$ cat src/rtl/parity_accum_pkg.sv
// Shared types and constants for parity_accum.
// Optional feature macro: PARITY_ACCUM_ERR_CHECK_EN (see parity_accum.sv).
package parity_accum_pkg;

  localparam int unsigned FRAMES_W = 16;

  typedef enum logic {
    ACCUM = 1'b0,
    HOLD  = 1'b1
  } state_t;

endpackage

$ cat src/rtl/parity_accum_word_parity.sv
// Combinational per-word parity: XOR reduction of one input word.
module word_parity #(
  parameter int unsigned WIDTH = 3
) (
  input  logic [WIDTH-1:0] data,
  output logic             parity
);

  // Odd number of set bits gives 1.
  always_comb parity = ^data;

endmodule

$ cat src/rtl/parity_accum.sv
// Frame parity accumulator: XORs the parity of FRAME_LEN accepted words,
// presents the (optionally inverted) result until the consumer takes it,
// and counts completed frames.
// Optional feature: define PARITY_ACCUM_ERR_CHECK_EN to add exp_parity/err,
// a sticky flag set when a taken result differs from exp_parity.
module parity_accum
  import parity_accum_pkg::*;
#(
  parameter int unsigned WIDTH     = 3,
  parameter int unsigned FRAME_LEN = 8,
  parameter int unsigned XNOR_MODE = 1
) (
  input  logic                clk,
  input  logic                rst_n,
  input  logic                in_valid,
  output logic                in_ready,
  input  logic [WIDTH-1:0]    in_data,
  input  logic                in_abort,
  output logic                out_valid,
  input  logic                out_ready,
  output logic                out_parity,
  output logic [FRAMES_W-1:0] out_frames
`ifdef PARITY_ACCUM_ERR_CHECK_EN
  ,
  input  logic                exp_parity,
  output logic                err
`endif
);

  localparam int unsigned      CNT_W    = $clog2(FRAME_LEN + 1);
  localparam logic [CNT_W-1:0] LAST     = CNT_W'(FRAME_LEN);
  localparam logic             XNOR_BIT = (XNOR_MODE != 0);

  state_t           state, state_next;
  logic             acc, acc_next;
  logic [CNT_W-1:0] word_cnt, cnt_next, cnt_inc;
  logic             word_par;
  logic             frame_done;
  logic             handshake;

  word_parity #(.WIDTH(WIDTH)) u_word_parity (
    .data   (in_data),
    .parity (word_par)
  );

  // Next-state, accumulator and counter updates; handshake flags.
  always_comb begin
    state_next = state;
    acc_next   = acc;
    cnt_next   = word_cnt;
    cnt_inc    = word_cnt + CNT_W'(1);
    frame_done = 1'b0;
    handshake  = 1'b0;
    in_ready   = (state == ACCUM);
    out_valid  = (state == HOLD);
    case (state)
      ACCUM: begin
        if (in_abort) begin
          acc_next = 1'b0;
          cnt_next = '0;
        end else if (in_valid) begin
          acc_next = acc ^ word_par;
          cnt_next = cnt_inc;
          if (cnt_inc == LAST) begin
            state_next = HOLD;
            frame_done = 1'b1;
          end
        end
      end
      HOLD: begin
        if (out_ready) begin
          state_next = ACCUM;
          acc_next   = 1'b0;
          cnt_next   = '0;
          handshake  = 1'b1;
        end
      end
      default: state_next = ACCUM;
    endcase
  end

  // State, accumulator and word counter registers.
  always_ff @(posedge clk or negedge rst_n) begin
    if (!rst_n) begin
      state    <= ACCUM;
      acc      <= 1'b0;
      word_cnt <= '0;
    end else begin
      state    <= state_next;
      acc      <= acc_next;
      word_cnt <= cnt_next;
    end
  end

  // Result latch on the last accepted word and completed-frame counter.
  always_ff @(posedge clk or negedge rst_n) begin
    if (!rst_n) begin
      out_parity <= 1'b0;
      out_frames <= '0;
    end else begin
      if (frame_done) out_parity <= acc_next ^ XNOR_BIT;
      if (handshake)  out_frames <= out_frames + FRAMES_W'(1);
    end
  end

`ifdef PARITY_ACCUM_ERR_CHECK_EN
  // Sticky mismatch flag, evaluated when the consumer takes a result.
  always_ff @(posedge clk or negedge rst_n) begin
    if (!rst_n)                                  err <= 1'b0;
    else if (handshake && (exp_parity != out_parity)) err <= 1'b1;
  end
`endif

endmodule
$ cat config.mk
export PLATFORM = asap7
export DESIGN_NAME = parity_accum
export DESIGN_NICKNAME = d
export VERILOG_FILES = /design/src/rtl/parity_accum_pkg.sv /design/src/rtl/parity_accum_word_parity.sv /design/src/rtl/parity_accum.sv
export SDC_FILE = /design/constraint.sdc
export NUM_CORES = 1
export LEC_CHECK = 0
export ABC_AREA = 1
export BUFFER_PORTS_ARGS = -buffer_cell BUFx2_ASAP7_75t_R
export CORE_MARGIN = 1.2
export CORE_UTILIZATION = 40
export CORNER = BC
export DETAILED_ROUTE_END_ITERATION = 10
export MAX_ROUTING_LAYER = M5
export PLACE_DENSITY = 0.72
export SLEW_MARGIN = 10
export SYNTH_ARGS = -nofsm -noshare
export SYNTH_HDL_FRONTEND = slang
export SYNTH_HIERARCHICAL = 1
export SYNTH_MINIMUM_KEEP_SIZE = 0
export SYNTH_SLANG_ARGS = --single-unit
$ cat constraint.sdc
# times in ps, capacitances in fF
create_clock -name clk -period 201 [get_ports clk]
set_input_delay 10.05 -clock clk [delete_from_list [all_inputs] [get_ports clk]]
set_output_delay 10.05 -clock clk [all_outputs]
set_load 5 [all_outputs]
**Yosys cells after proc, flatten, opt, wreduce, memory -nomap -nowiden**

Cells that the tools add are included.

- Shift operators: 0
- Equal/unequal tests: 3
- Magnitude comparators: 0
- Bitwise logic cells: 3
- Add/subtract/negate cells: 2
- Mux-type cells: 16
- Reductions and logical operators: 2
- $mul: 0
- Div/mod/pow operators: 0

Operators by type and width:

| operator | count |
|---|---|
| $add A16 B1 Y16 const B | 1 |
| $mux W4 | 3 |
| $mux W1 | 10 |
| $pmux W4 S2 | 1 |
| $add A4 B1 Y4 const B | 1 |
| $eq A4 B4 Y1 const B | 1 |
| $pmux W1 S2 | 2 |
| $ne A3 B2 Y1 const B | 1 |
| $reduce_xor A3 Y1 | 1 |
| $ne A2 B2 Y1 const B | 1 |
| $not A1 Y1 | 2 |
| $reduce_and A2 Y1 | 1 |
| $xor A1 B1 Y1 | 1 |

- Memory bits (writable): 0
- Memories kept: 0
- Bits in registers: 23
- Output and inout bits: 19
- Latch bits: 0
- Bits in read-only memories: 0

**Logic depth before layout (Yosys ltp)**

Gate-level depths: netlist of the first run.

- Depth after elaboration: 6
- Depth in mapped cells: 7

**Modules after synthesis**

The synthesis of the first run kept the hierarchy.

Modules (own cells, without submodules):

| module | cells an instance | instances | area each (µm²) | sequential area each (µm²) |
|---|---|---|---|---|
| parity_accum | 145 | 1 | 20.572 | 8.719 |
| word_parity | 2 | 1 | 0.350 | 0.000 |

**Least setup slack after synthesis of the first run**

No wires, ideal clock.

- Path type: reg2reg
- Start point: reg state (netlist: out_valid)
- End point: reg out_frames[10]
- Cell stages (with the launch flop): 5
- Setup time: 14.7 ps
- Path slack: 18.2 ps
- Data required time: 186.3 ps
- Data arrival time: 168.1 ps
- Cell sequence: DFFASRHQNx1 -> NOR2x2 -> NAND3x2 -> NOR3x1 -> XOR2x2

- Cells in the longest elaborated chain, start to end: 1

Ends and longest elaborated chain:

| what | line | text |
|---|---|---|
| from (decl) | parity_accum.sv:34 | `state_t state, state_next;` |
| from (signal assigned) | parity_accum.sv:89 | `state <= state_next;` |
| $mux W1 | parity_accum.sv:56 | `case (state)` |
| to (signal assigned) | parity_accum.sv:102 | `if (handshake) out_frames <= out_frames + FRAMES_W'(1);` |
| to (decl) | parity_accum.sv:22 | `output logic [FRAMES_W-1:0] out_frames` |

No other way between the ends.
A chain may end at the register's enable or synchronous reset.

**Worst setup path in the final report of the first run**

Ends and elaborated chain as after synthesis.

==> results of run 1 <==
[stage by stage]
step	utilization [%]	area [sq um]	cells
CTS	51.0	25.7	254
global route	51.2	25.8	255
detailed placement	49.9	25.2	246
global placement	49.9	25.2	246
finish	51.2	25.8	255
floorplan	-	21.9	169
[cells in the final DEF, fill, tap and decap left out]
cell type	count
NOR2x1	22
INVx1	25
NAND2x1	17
INVx2	3
NAND3x1	7
DFFASRHQNx1	23
AND2x2	5
OA21x2	4
TIEHIx1	23
NOR3x1	5
NAND3x2	1
XOR2x2	8
OAI21x1	3
AND3x1	2
BUFx2	35
AO21x1	4
AOI21x1	5
XOR2x1	2
NOR2x2	5
INVx3	2
NAND2x2	1
XNOR2x2	1
[flip-flops by register name, indices dropped and copies added (netlist names)]
signal and count:
out_parity 1, out_valid 1, acc 1, word_cnt 4, out_frames 16
[cell families (layout without fill, tap and decap cells)]
kind of cell    count (synthesis)  count (layout)  synth area share, %
other cells                     1              23                0.209
flops                          23              23                 41.7
simple gates                   65              65                 34.0
compound gates                 16              16                 8.08
buf+inv                        31              65                 7.46
xor+xnor                       11              11                 8.57
[cell usage after synthesis (2+ instances only)]
cell / number
AOI21x1: 5
OAI21x1: 3
DFFASRHQNx1: 23
INVx2: 3
AND2x2: 5
OA21x2: 4
INVx1: 25
NOR2x2: 5
XOR2x1: 2
XOR2x2: 8
NAND3x1: 7
INVx3: 2
NAND2x1: 17
NOR2x1: 22
AND3x1: 2
NOR3x1: 5
AO21x1: 4
[final timing paths]
path	startpoint	to	slack, ps	cells past startpoint
max in group asynchronous	rst_n	word_cnt[0]	179	3
min in group clk	in_data[1]	acc	5	5
hold / removal	rst_n	out_frames[11]	4	3
setup / recovery	out_valid	out_frames[10]	28	4
hold reg to reg	out_frames[9]	out_frames[9]	49	1
setup reg to reg	out_valid	out_frames[10]	28	4
[power by group through the flow]
| stage | Combinational [W] | Sequential (W) | Clock (W) |
|---|---|---|---|
| floorplan | 0.000111 | 0.000176 | 0 |
| global placement | 0.000137 | 0.000177 | 0 |
| detailed placement | 0.000137 | 0.000178 | 0 |
| CTS | 0.000139 | 0.000173 | 0.0000788 |
| global route | 0.000146 | 0.000174 | 0.0000836 |
| finish | 0.000138 | 0.000173 | 0.0000773 |
[timing repair]
action / 4_1_cts / 5_1_grt
endpoints found under the hold margin: 25 / 1
setup endpoints to repair: 0 / 0
gates resized for setup: 0 / 0
hold buffers: 4 / 1
[final cells by class]
cell class / count / area, sq um / area share [%]
inverters: 30 / 1.41 / 5.48
tie cells: 23 / 1.01 / 3.90
flip-flops and latches: 23 / 8.72 / 33.8
multi-input cells: 92 / 10.6 / 41.1
clock buffers: 4 / 0.292 / 1.13
well taps: 52 / 1.52 / 5.88
repair buffers: 31 / 2.26 / 8.76
[metal layers]
layer  GRT usage [%]  routed length [um]  vias to the layer above
M2              10.9                 132                      694
M3              8.29                 146                       52
M6                 -                   0                        0
M7                 -                   0                        -
M1                 -                   -                      523
M5              2.58                  22                        0
M4             0.811                  14                       21
[worst max-delay path, stage by stage, from the launching register on]
cell,delay [ps]
DFFASRHQNx1,62
NOR2x2,23
NAND3x2,28
NOR3x1,20
XOR2x2,27
==> flow_metrics.env, run 1 <==
export IMPL_status="complete, no violations"
export IMPL_grt_start_max_net_pins=24
export IMPL_slew_headroom_pct=76.6
export IMPL_cts_sinks=23
export IMPL_drt_iter0_drc=18
export IMPL_ys_top_cells_by_area="DFFASRHQNx1, NOR2x1, NAND2x1"
export IMPL_die_h_um=9.63
export IMPL_gr_usage_all_layers_pct=5.98
export IMPL_path_class="register to register"
export IMPL_p_total_w=0.000389
export IMPL_power_frac_seq_pct=44.5
export IMPL_worst_slew_pin_slew_ps=74.8
export IMPL_powerDensity_nw_per_um2=15100
export IMPL_fp_dieW_um=9.63
export IMPL_cp_required_ps=225
export IMPL_internal_power_w=0.000232
export IMPL_rows=26
export IMPL_p_clk_share_pct=19.9
export IMPL_post_dp_hpwl_um=266
export IMPL_async_reset_ff_share_pct=100
export IMPL_synth_seq_cells=23
export IMPL_filler_cell_count=296
export IMPL_root_buffer="BUFx2"
export IMPL_leakage_nw=13.0
export IMPL_grt_overflow_total=0
export IMPL_pre_cts_slack_ps=30.6
export IMPL_tritoncts="built"
export IMPL_io_buffers=26
export IMPL_drtPass1Iterations=2
export IMPL_cts_buffers=3
export IMPL_fp_dieArea_sq_um=92.8
export IMPL_cp_start_kind="register"
export IMPL_yosysWarnings=33
export IMPL_cts_setup_buffers=0
export IMPL_ys_flop_type="DFFASRHQNx1"
export IMPL_yosysTopAreaCell="DFFASRHQNx1"
export IMPL_grt_pass1_vias=1206
export IMPL_cp_arrival_ps=197
export IMPL_syn_inst=147
export IMPL_wl_per_cell_um=1.24
export IMPL_vias=1290
export IMPL_synth_cell_types=22
export IMPL_drive_gt1_share_pct=32.0
export IMPL_p_comb_share_pct=35.6
export IMPL_finalHoldViolCount=0
export IMPL_globalplace_congestion=0.540
export IMPL_maxSlewViolCount=0
export IMPL_fin_nets=212
export IMPL_wl_um=315
export IMPL_synth_top_area_share_pct=41.7
export IMPL_cts_clk_slew_worst_paths_ps=27
export IMPL_syn_avg_cell_area_sq_um=0.142
export IMPL_hold_worst_slack_ps=3.50
export IMPL_setup_viol=0
export IMPL_ant_nets=0
export IMPL_setup_tns_ps=0
export IMPL_fin_crit_ps=173
export IMPL_rsz0062_at_grt="no"
export IMPL_endpoint_kind="register"
export IMPL_skew_ps=2.46
export IMPL_routed_via_density=5.06
export IMPL_syn_area_sq_um=20.9
export IMPL_hp_class="input port to async pin"
export IMPL_core_sq_um=50.4
export IMPL_grt_pass1_wl_um=535
export IMPL_path_max_fanout=8
export IMPL_area_growth_pct=23.3
export IMPL_max_freq_ghz=5.77
export IMPL_clockBufferDepth=2
export IMPL_p_sw_w=0.000156
export IMPL_start_util_pct=41.5
export IMPL_ir_worst_vdd_uv=4950
export IMPL_drc_errors=0
export IMPL_drv_cap=0
export IMPL_clk_latency_ps=35
export IMPL_post_route_period_util_pct=86.2
export IMPL_ios=27
export IMPL_ys_seq_area_share_pct=41.7
export IMPL_fin_ws_ps=27.8
export IMPL_antenna_cells=0
export IMPL_p_sw_share_pct=40.2
export IMPL_htreeDepth=1
No activity file was read; power rests on OpenSTA's default activity.
==> run 2: changes to the inputs <==
- HOLD_SLACK_MARGIN: unset -> 6.0
- PLACE_DENSITY: 0.72 -> 0.6
==> run 2 against run 1 <==
Compared with the run above: final cell count is 1.6% higher; fmax shrank 0.73%; via count grew 1.0%; clock power is 42% higher; largest cell class unchanged.
==> flow_metrics.env, run 2 (same netlist as run 1, synthesis figures left out) <==
export IMPL_powerDensity_nw_per_um2=16200
export IMPL_globalplace_congestion=0.559
export IMPL_hp_class="input port to register"
export IMPL_p_sw_share_pct=38.4
export IMPL_fin_crit_ps=175
export IMPL_post_route_period_util_pct=86.8
export IMPL_slew_headroom_pct=75.9
export IMPL_wl_per_cell_um=1.33
export IMPL_instances_no_fill=259
export IMPL_cts_buffers=3
export IMPL_path_class="register to register"
export IMPL_path_max_fanout=8
export IMPL_start_util_pct=41.5
export IMPL_cp_required_ps=227
export IMPL_cp_arrival_ps=200
export IMPL_clk_latency_ps=36
export IMPL_wl_um=344
export IMPL_whs_path_depth=4
export IMPL_grt_pass1_wl_um=617
export IMPL_post_dp_hpwl_um=281
export IMPL_io_buffers=26
export IMPL_drc_errors=0
export IMPL_drt_iter0_drc=1
export IMPL_power_frac_seq_pct=40.7
export IMPL_cp_start_kind="register"
export IMPL_fin_nets=216
export IMPL_maxSlewViolCount=0
export IMPL_vias=1303
export IMPL_ctsResizeCount=0
export IMPL_drv_cap=0
export IMPL_htreeDepth=1
export IMPL_setup_tns_ps=0
export IMPL_drive_gt1_share_pct=33.3
export IMPL_skew_ps=2.85
export IMPL_worst_slew_pin_slew_ps=77.1
export IMPL_gr_usage_all_layers_pct=6.76
export IMPL_max_freq_ghz=5.73
export IMPL_area_growth_pct=25.5
export IMPL_worst_r2r_cell_count=4
export IMPL_rows=26
export IMPL_die_h_um=9.63
export IMPL_internal_power_w=0.000262
export IMPL_final_cell_mix="BUFx2, INVx1, DFFASRHQNx1, TIEHIx1, NOR2x1"
export IMPL_status="complete, no violations"
export IMPL_fp_dieArea_sq_um=92.8
export IMPL_filler_cell_count=281
export IMPL_core_sq_um=50.4
export IMPL_cts_setup_buffers=0
export IMPL_antenna_cells=0
export IMPL_layout_cells_most_common="BUFx2"
export IMPL_leakage_nw=13.4
export IMPL_grt_pass1_vias=1401
export IMPL_cts_clk_slew_worst_paths_ps=30
export IMPL_largest_register_ffs=16
export IMPL_largest_register="out_frames"
export IMPL_drtPass1Iterations=3
export IMPL_endpoint_kind="register"
export IMPL_ir_worst_vdd_uv=3230
export IMPL_fp_dieW_um=9.63
export IMPL_finalHoldViolCount=0
export IMPL_rsz0062_at_grt="no"
export IMPL_grt_start_max_net_pins=24
export IMPL_grt_overflow_total=0
export IMPL_cts_sinks=23
export IMPL_dp_cells=246
export IMPL_ios=27
export IMPL_routed_via_density=5.03
export IMPL_clockBufferDepth=2
export IMPL_regArea_sq_um=8.72
export IMPL_setup_viol=0
export IMPL_root_buffer="BUFx2"
export IMPL_p_comb_share_pct=33.4
export IMPL_largestRegisters="out_frames: 16 flops, word_cnt: 4 flops"
export IMPL_ant_nets=0
export IMPL_p_sw_w=0.000164
export IMPL_p_clk_share_pct=25.9
export IMPL_tritoncts="built"
export IMPL_multi_input_area_sq_um=10.6
-- run 2: cell count changes in the layout (fill, tap and decap cells not counted) --
cell    delta
BUFx12     +1
BUFx2      +3
-- run 2: metal layers --
metal	vias up	wire (um)	GRT usage, %
M7	-	0	-
M6	0	0	-
M5	0	19	2.11
M4	18	19	1.53
M3	46	153	9.50
M2	708	152	12.3
M1	531	-	-
-- run 2: power by group through the flow --
| stage | Sequential [W] | Clock [W] | Combinational (W) |
|---|---|---|---|
| finish | 0.000173 | 0.000110 | 0.000142 |
| global route | 0.000175 | 0.000119 | 0.000150 |
| CTS | 0.000173 | 0.000114 | 0.000143 |
| detailed placement | 0.000178 | 0 | 0.000138 |
| global placement | 0.000177 | 0 | 0.000136 |
| floorplan | 0.000176 | 0 | 0.000111 |
-- run 2: final cells by class --
cell class	count	area share [%]
clock buffers	4	1.72
repair buffers	35	9.72
flip-flops and latches	23	33.2
multi-input cells	92	40.4
inverters	30	5.39
tie cells	23	3.83
well taps	52	5.77
-- run 2: critical path, cell delays in order, from the launching register on --
cell and delay, ps:
DFFASRHQNx1 62, NOR2x2 24, NAND3x2 28, NOR3x1 20
XOR2x2 27
-- run 2: per-stage QoR --
| stage | setup WS, ps | util [%] | area (sq um) | total power (W) | hold slack (ps) |
|---|---|---|---|---|---|
| floorplan | 18.2 | - | 21.9 | 0.000287 | -6.85 |
| CTS | 24.0 | 52.1 | 26.3 | 0.000430 | 7.13 |
| finish | 26.5 | 52.1 | 26.3 | 0.000426 | 8.10 |
| global route | 17.9 | 52.1 | 26.3 | 0.000444 | 6.54 |
| detailed placement | 28.9 | 49.9 | 25.2 | 0.000316 | 23.4 |
| global placement | 30.4 | 49.9 | 25.2 | 0.000313 | 22.9 |
-- run 2: what timing repair did --
item	in CTS	in global routing
hold buffers	9	0
setup endpoints to repair	0	0
hold endpoints to repair	28	0
-- run 2: final timing paths --
| check | to | slack (ps) | from |
|---|---|---|---|
| max | out_frames[10] | 26 | out_valid |
| min | out_parity | 8 | in_valid |
| max reg2reg | out_frames[10] | 26 | out_valid |
| min reg2reg | out_frames[9] | 48 | out_frames[9] |
| max in group asynchronous | out_frames[7] | 168 | rst_n |
| min in group asynchronous | out_frames[13] | 13 | rst_n |
==> run 3: changes to the inputs <==
- PLACE_DENSITY: 0.6 -> 0.61
- SYNTH_HIERARCHICAL: 1 -> unset
- SYNTH_MINIMUM_KEEP_SIZE: 0 -> unset
==> run 3 against run 2 <==
Compared with the run above: synthesized cell count down 3.4%; die area decreased by 3.1%; sequential share of layout area increased by 0.72 points; largest cell class unchanged; worst hold slack better by 5.9 ps; fmax grew 0.35%; first-iteration DRC count rose to 12 times the previous value; final area shrank 2.1%; setup slack better by 0.61 ps; critical path depth up 2; via count shrank 0.46%; clock skew is 0.47 ps higher; clock power barely moved.
==> flow_metrics.env, run 3 <==
export IMPL_rr_endpoint="out_frames[10]"
export IMPL_fin_ws_ps=27.1
export IMPL_ir_worst_vdd_uv=4080
export IMPL_die_h_um=9.48
export IMPL_vias=1297
export IMPL_cp_arrival_ps=197
export IMPL_ys_flop_type="DFFASRHQNx1"
export IMPL_ys_seq_area_share_pct=43.5
export IMPL_dp_cells=240
export IMPL_gr_usage_all_layers_pct=6.60
export IMPL_syn_avg_cell_area_sq_um=0.141
export IMPL_globalplace_congestion=0.582
export IMPL_design_area_sq_um=25.7
export IMPL_tritoncts="built"
export IMPL_holdBufCountCts=12
export IMPL_async_reset_ff_share_pct=100
export IMPL_ctsResizeCount=0
export IMPL_max_freq_ghz=5.75
export IMPL_routed_via_density=5.07
export IMPL_start_util_pct=42.3
export IMPL_crit_start="out_valid"
export IMPL_skew_ps=3.32
export IMPL_layout_cells_most_common="BUFx2"
export IMPL_endpoint_kind="register"
export IMPL_yosysWarnings=1
export IMPL_clockBufferDepth=2
export IMPL_use_m4_pct=1.32
export IMPL_drtPass1Iterations=2
export IMPL_busiest_layer="M2"
export IMPL_area_growth_pct=28.1
export IMPL_yosysTopAreaCell="DFFASRHQNx1"
export IMPL_leakage_nw=13.8
export IMPL_finalHoldViolCount=0
export IMPL_ff2ff_setup_slack_ps=27
export IMPL_grt_pass1_vias=1317
export IMPL_syn_area_sq_um=20.1
export IMPL_rows=25
export IMPL_clk_latency_ps=36
export IMPL_slowest_stage="DFFASRHQNx1"
export IMPL_fp_dieW_um=9.48
export IMPL_slew_headroom_pct=76.5
export IMPL_filler_cell_count=270
export IMPL_drc_errors=0
export IMPL_rsz0062_at_grt="no"
export IMPL_cp_required_ps=224
export IMPL_regArea_sq_um=8.72
export IMPL_grt_pass1_wl_um=577
export IMPL_largest_register_ffs=16
export IMPL_setup_viol=0
export IMPL_drv_cap=0
export IMPL_wl_um=341
export IMPL_io_buffers=26
export IMPL_synth_most_common_cell="INVx1"
export IMPL_pre_cts_slack_ps=32.3
export IMPL_wl_per_cell_um=1.33
export IMPL_drive_gt1_share_pct=35.4
export IMPL_hp_class="input port to register"
export IMPL_cts_sinks=23
export IMPL_core_sq_um=47.4
export IMPL_post_dp_hpwl_um=272
export IMPL_path_class="register to register"
export IMPL_instances_no_fill=256
export IMPL_grt_util_m2_pct=11.8
export IMPL_maxSlewViolCount=0
export IMPL_synth_top_area_share_pct=43.5
export IMPL_synth_cell_types=28
export IMPL_m3_usage_pct=9.45
export IMPL_drt_iter0_drc=12
export IMPL_status="complete, no violations"
export IMPL_multi_input_area_sq_um=9.70
export IMPL_path_cells="NOR2x2 -> INVx6 -> NOR3x2 -> NAND2x2 -> NOR2x1 -> AOI21x1"
export IMPL_fin_crit_ps=174
export IMPL_antenna_cells=0
export IMPL_r2r_start="out_valid"
export IMPL_final_util_pct=54.2
export IMPL_powerDensity_nw_per_um2=18500
export IMPL_post_route_period_util_pct=86.5
export IMPL_ant_nets=0
export IMPL_ios=27
export IMPL_grt_start_max_net_pins=24
export IMPL_htreeDepth=1
export IMPL_fp_dieArea_sq_um=89.9
export IMPL_setup_tns_ps=0
export IMPL_worst_slew_pin_slew_ps=75.3
export IMPL_cts_clk_slew_worst_paths_ps=30
export IMPL_final_cell_mix="BUFx2, INVx1, DFFASRHQNx1, TIEHIx1, NOR2x1"
export IMPL_cts_buffers=3
export IMPL_synth_seq_cells=23
export IMPL_crit_path_max_incr_delay_ps=62
export IMPL_syn_inst=142
export IMPL_path_max_fanout=5
export IMPL_synthTopCellsByCount="INVx1, DFFASRHQNx1, NOR2x1"
export IMPL_cp_start_kind="register"
export IMPL_critPathCapture="out_frames[10]"
export IMPL_largestRegisters="out_frames: 16 flops, word_cnt: 4 flops"
export IMPL_ys_top_cells_by_area="DFFASRHQNx1, NOR2x1, XOR2x2"
export IMPL_root_buffer="BUFx2"
export IMPL_worst_r2r_cell_count=6
export IMPL_largest_register="out_frames"
export IMPL_postPlaceCellArea_sq_um=24.4
export IMPL_grt_overflow_total=0
export IMPL_fin_nets=215
export IMPL_cts_setup_buffers=0
[run 3: changes by cell type in the layout (fill, tap and decap cells not counted), sizes merged, moves of 2 or more]
cell,previous run,this run
INV,30,33
AO21,4,11
BUF,39,42
OR4,0,3
NAND3,8,1
NAND2,18,12
NOR2,27,21
OAI21,3,5
NOR3,5,2
[run 3: metal layers]
metal / up-vias / wire length (um)
M4: 21 / 16
M6: 0 / 0
M5: 0 / 18
M1: 532 / -
M2: 700 / 148
M7: - / 0
M3: 44 / 157
[run 3: logic make-up (layout without fill, tap and decap cells)]
group / after synthesis / count (layout) / share of synthesized area [%]
flops: 23 / 23 / 43.5
simple gates: 49 / 49 / 26.7
xor+xnor: 11 / 11 / 9.01
buf+inv: 33 / 75 / 7.99
other cells: 1 / 23 / 0.218
compound gates: 25 / 25 / 12.6
[run 3: area by class of cell]
type / instances / area share [%]
clock buffers: 4 / 1.76
tie cells: 23 / 3.91
repair buffers: 38 / 10.8
flip-flops and latches: 23 / 33.9
inverters: 33 / 6.24
well taps: 50 / 5.67
multi-input cells: 85 / 37.7
[run 3: stage by stage]
| step | hold slack [ps] | total power [W] |
|---|---|---|
| 2_1_floorplan | -6.85 | 0.000330 |
| 3_3_place_gp | 23.2 | 0.000367 |
| 3_5_place_dp | 23.2 | 0.000368 |
| 4_1_cts | 13.4 | 0.000480 |
| 5_1_grt | 13.6 | 0.000495 |
| 6_report | 14.0 | 0.000476 |
[run 3: worst min-delay path by stage]
stage | from | end | slack [ps] | depth (start not counted)
2_1_floorplan | rst_n | acc | -7 | 0
3_3_place_gp | rst_n | out_frames[9] | 23 | 1
3_5_place_dp | rst_n | out_frames[9] | 23 | 1
4_1_cts | in_valid | word_cnt[0] | 13 | 4
5_1_grt | in_valid | word_cnt[0] | 14 | 4
6_report | in_valid | word_cnt[0] | 14 | 4
[run 3: worst max-delay path, delay by kind of cell, from the launching register on]
kind                   cells  cell delay, ps
buffers and inverters      1              14
DFF                        1              62
AOI/OAI and AO/OA          1              10
and+or+nand+nor            4              72
[run 3: power by group]
part	leakage (nW)	switching [W]	internal (W)
Sequential	2.65	0.0000259	0.000173
Clock	0.359	0.0000540	0.0000542
Combinational	10.8	0.0000949	0.0000741
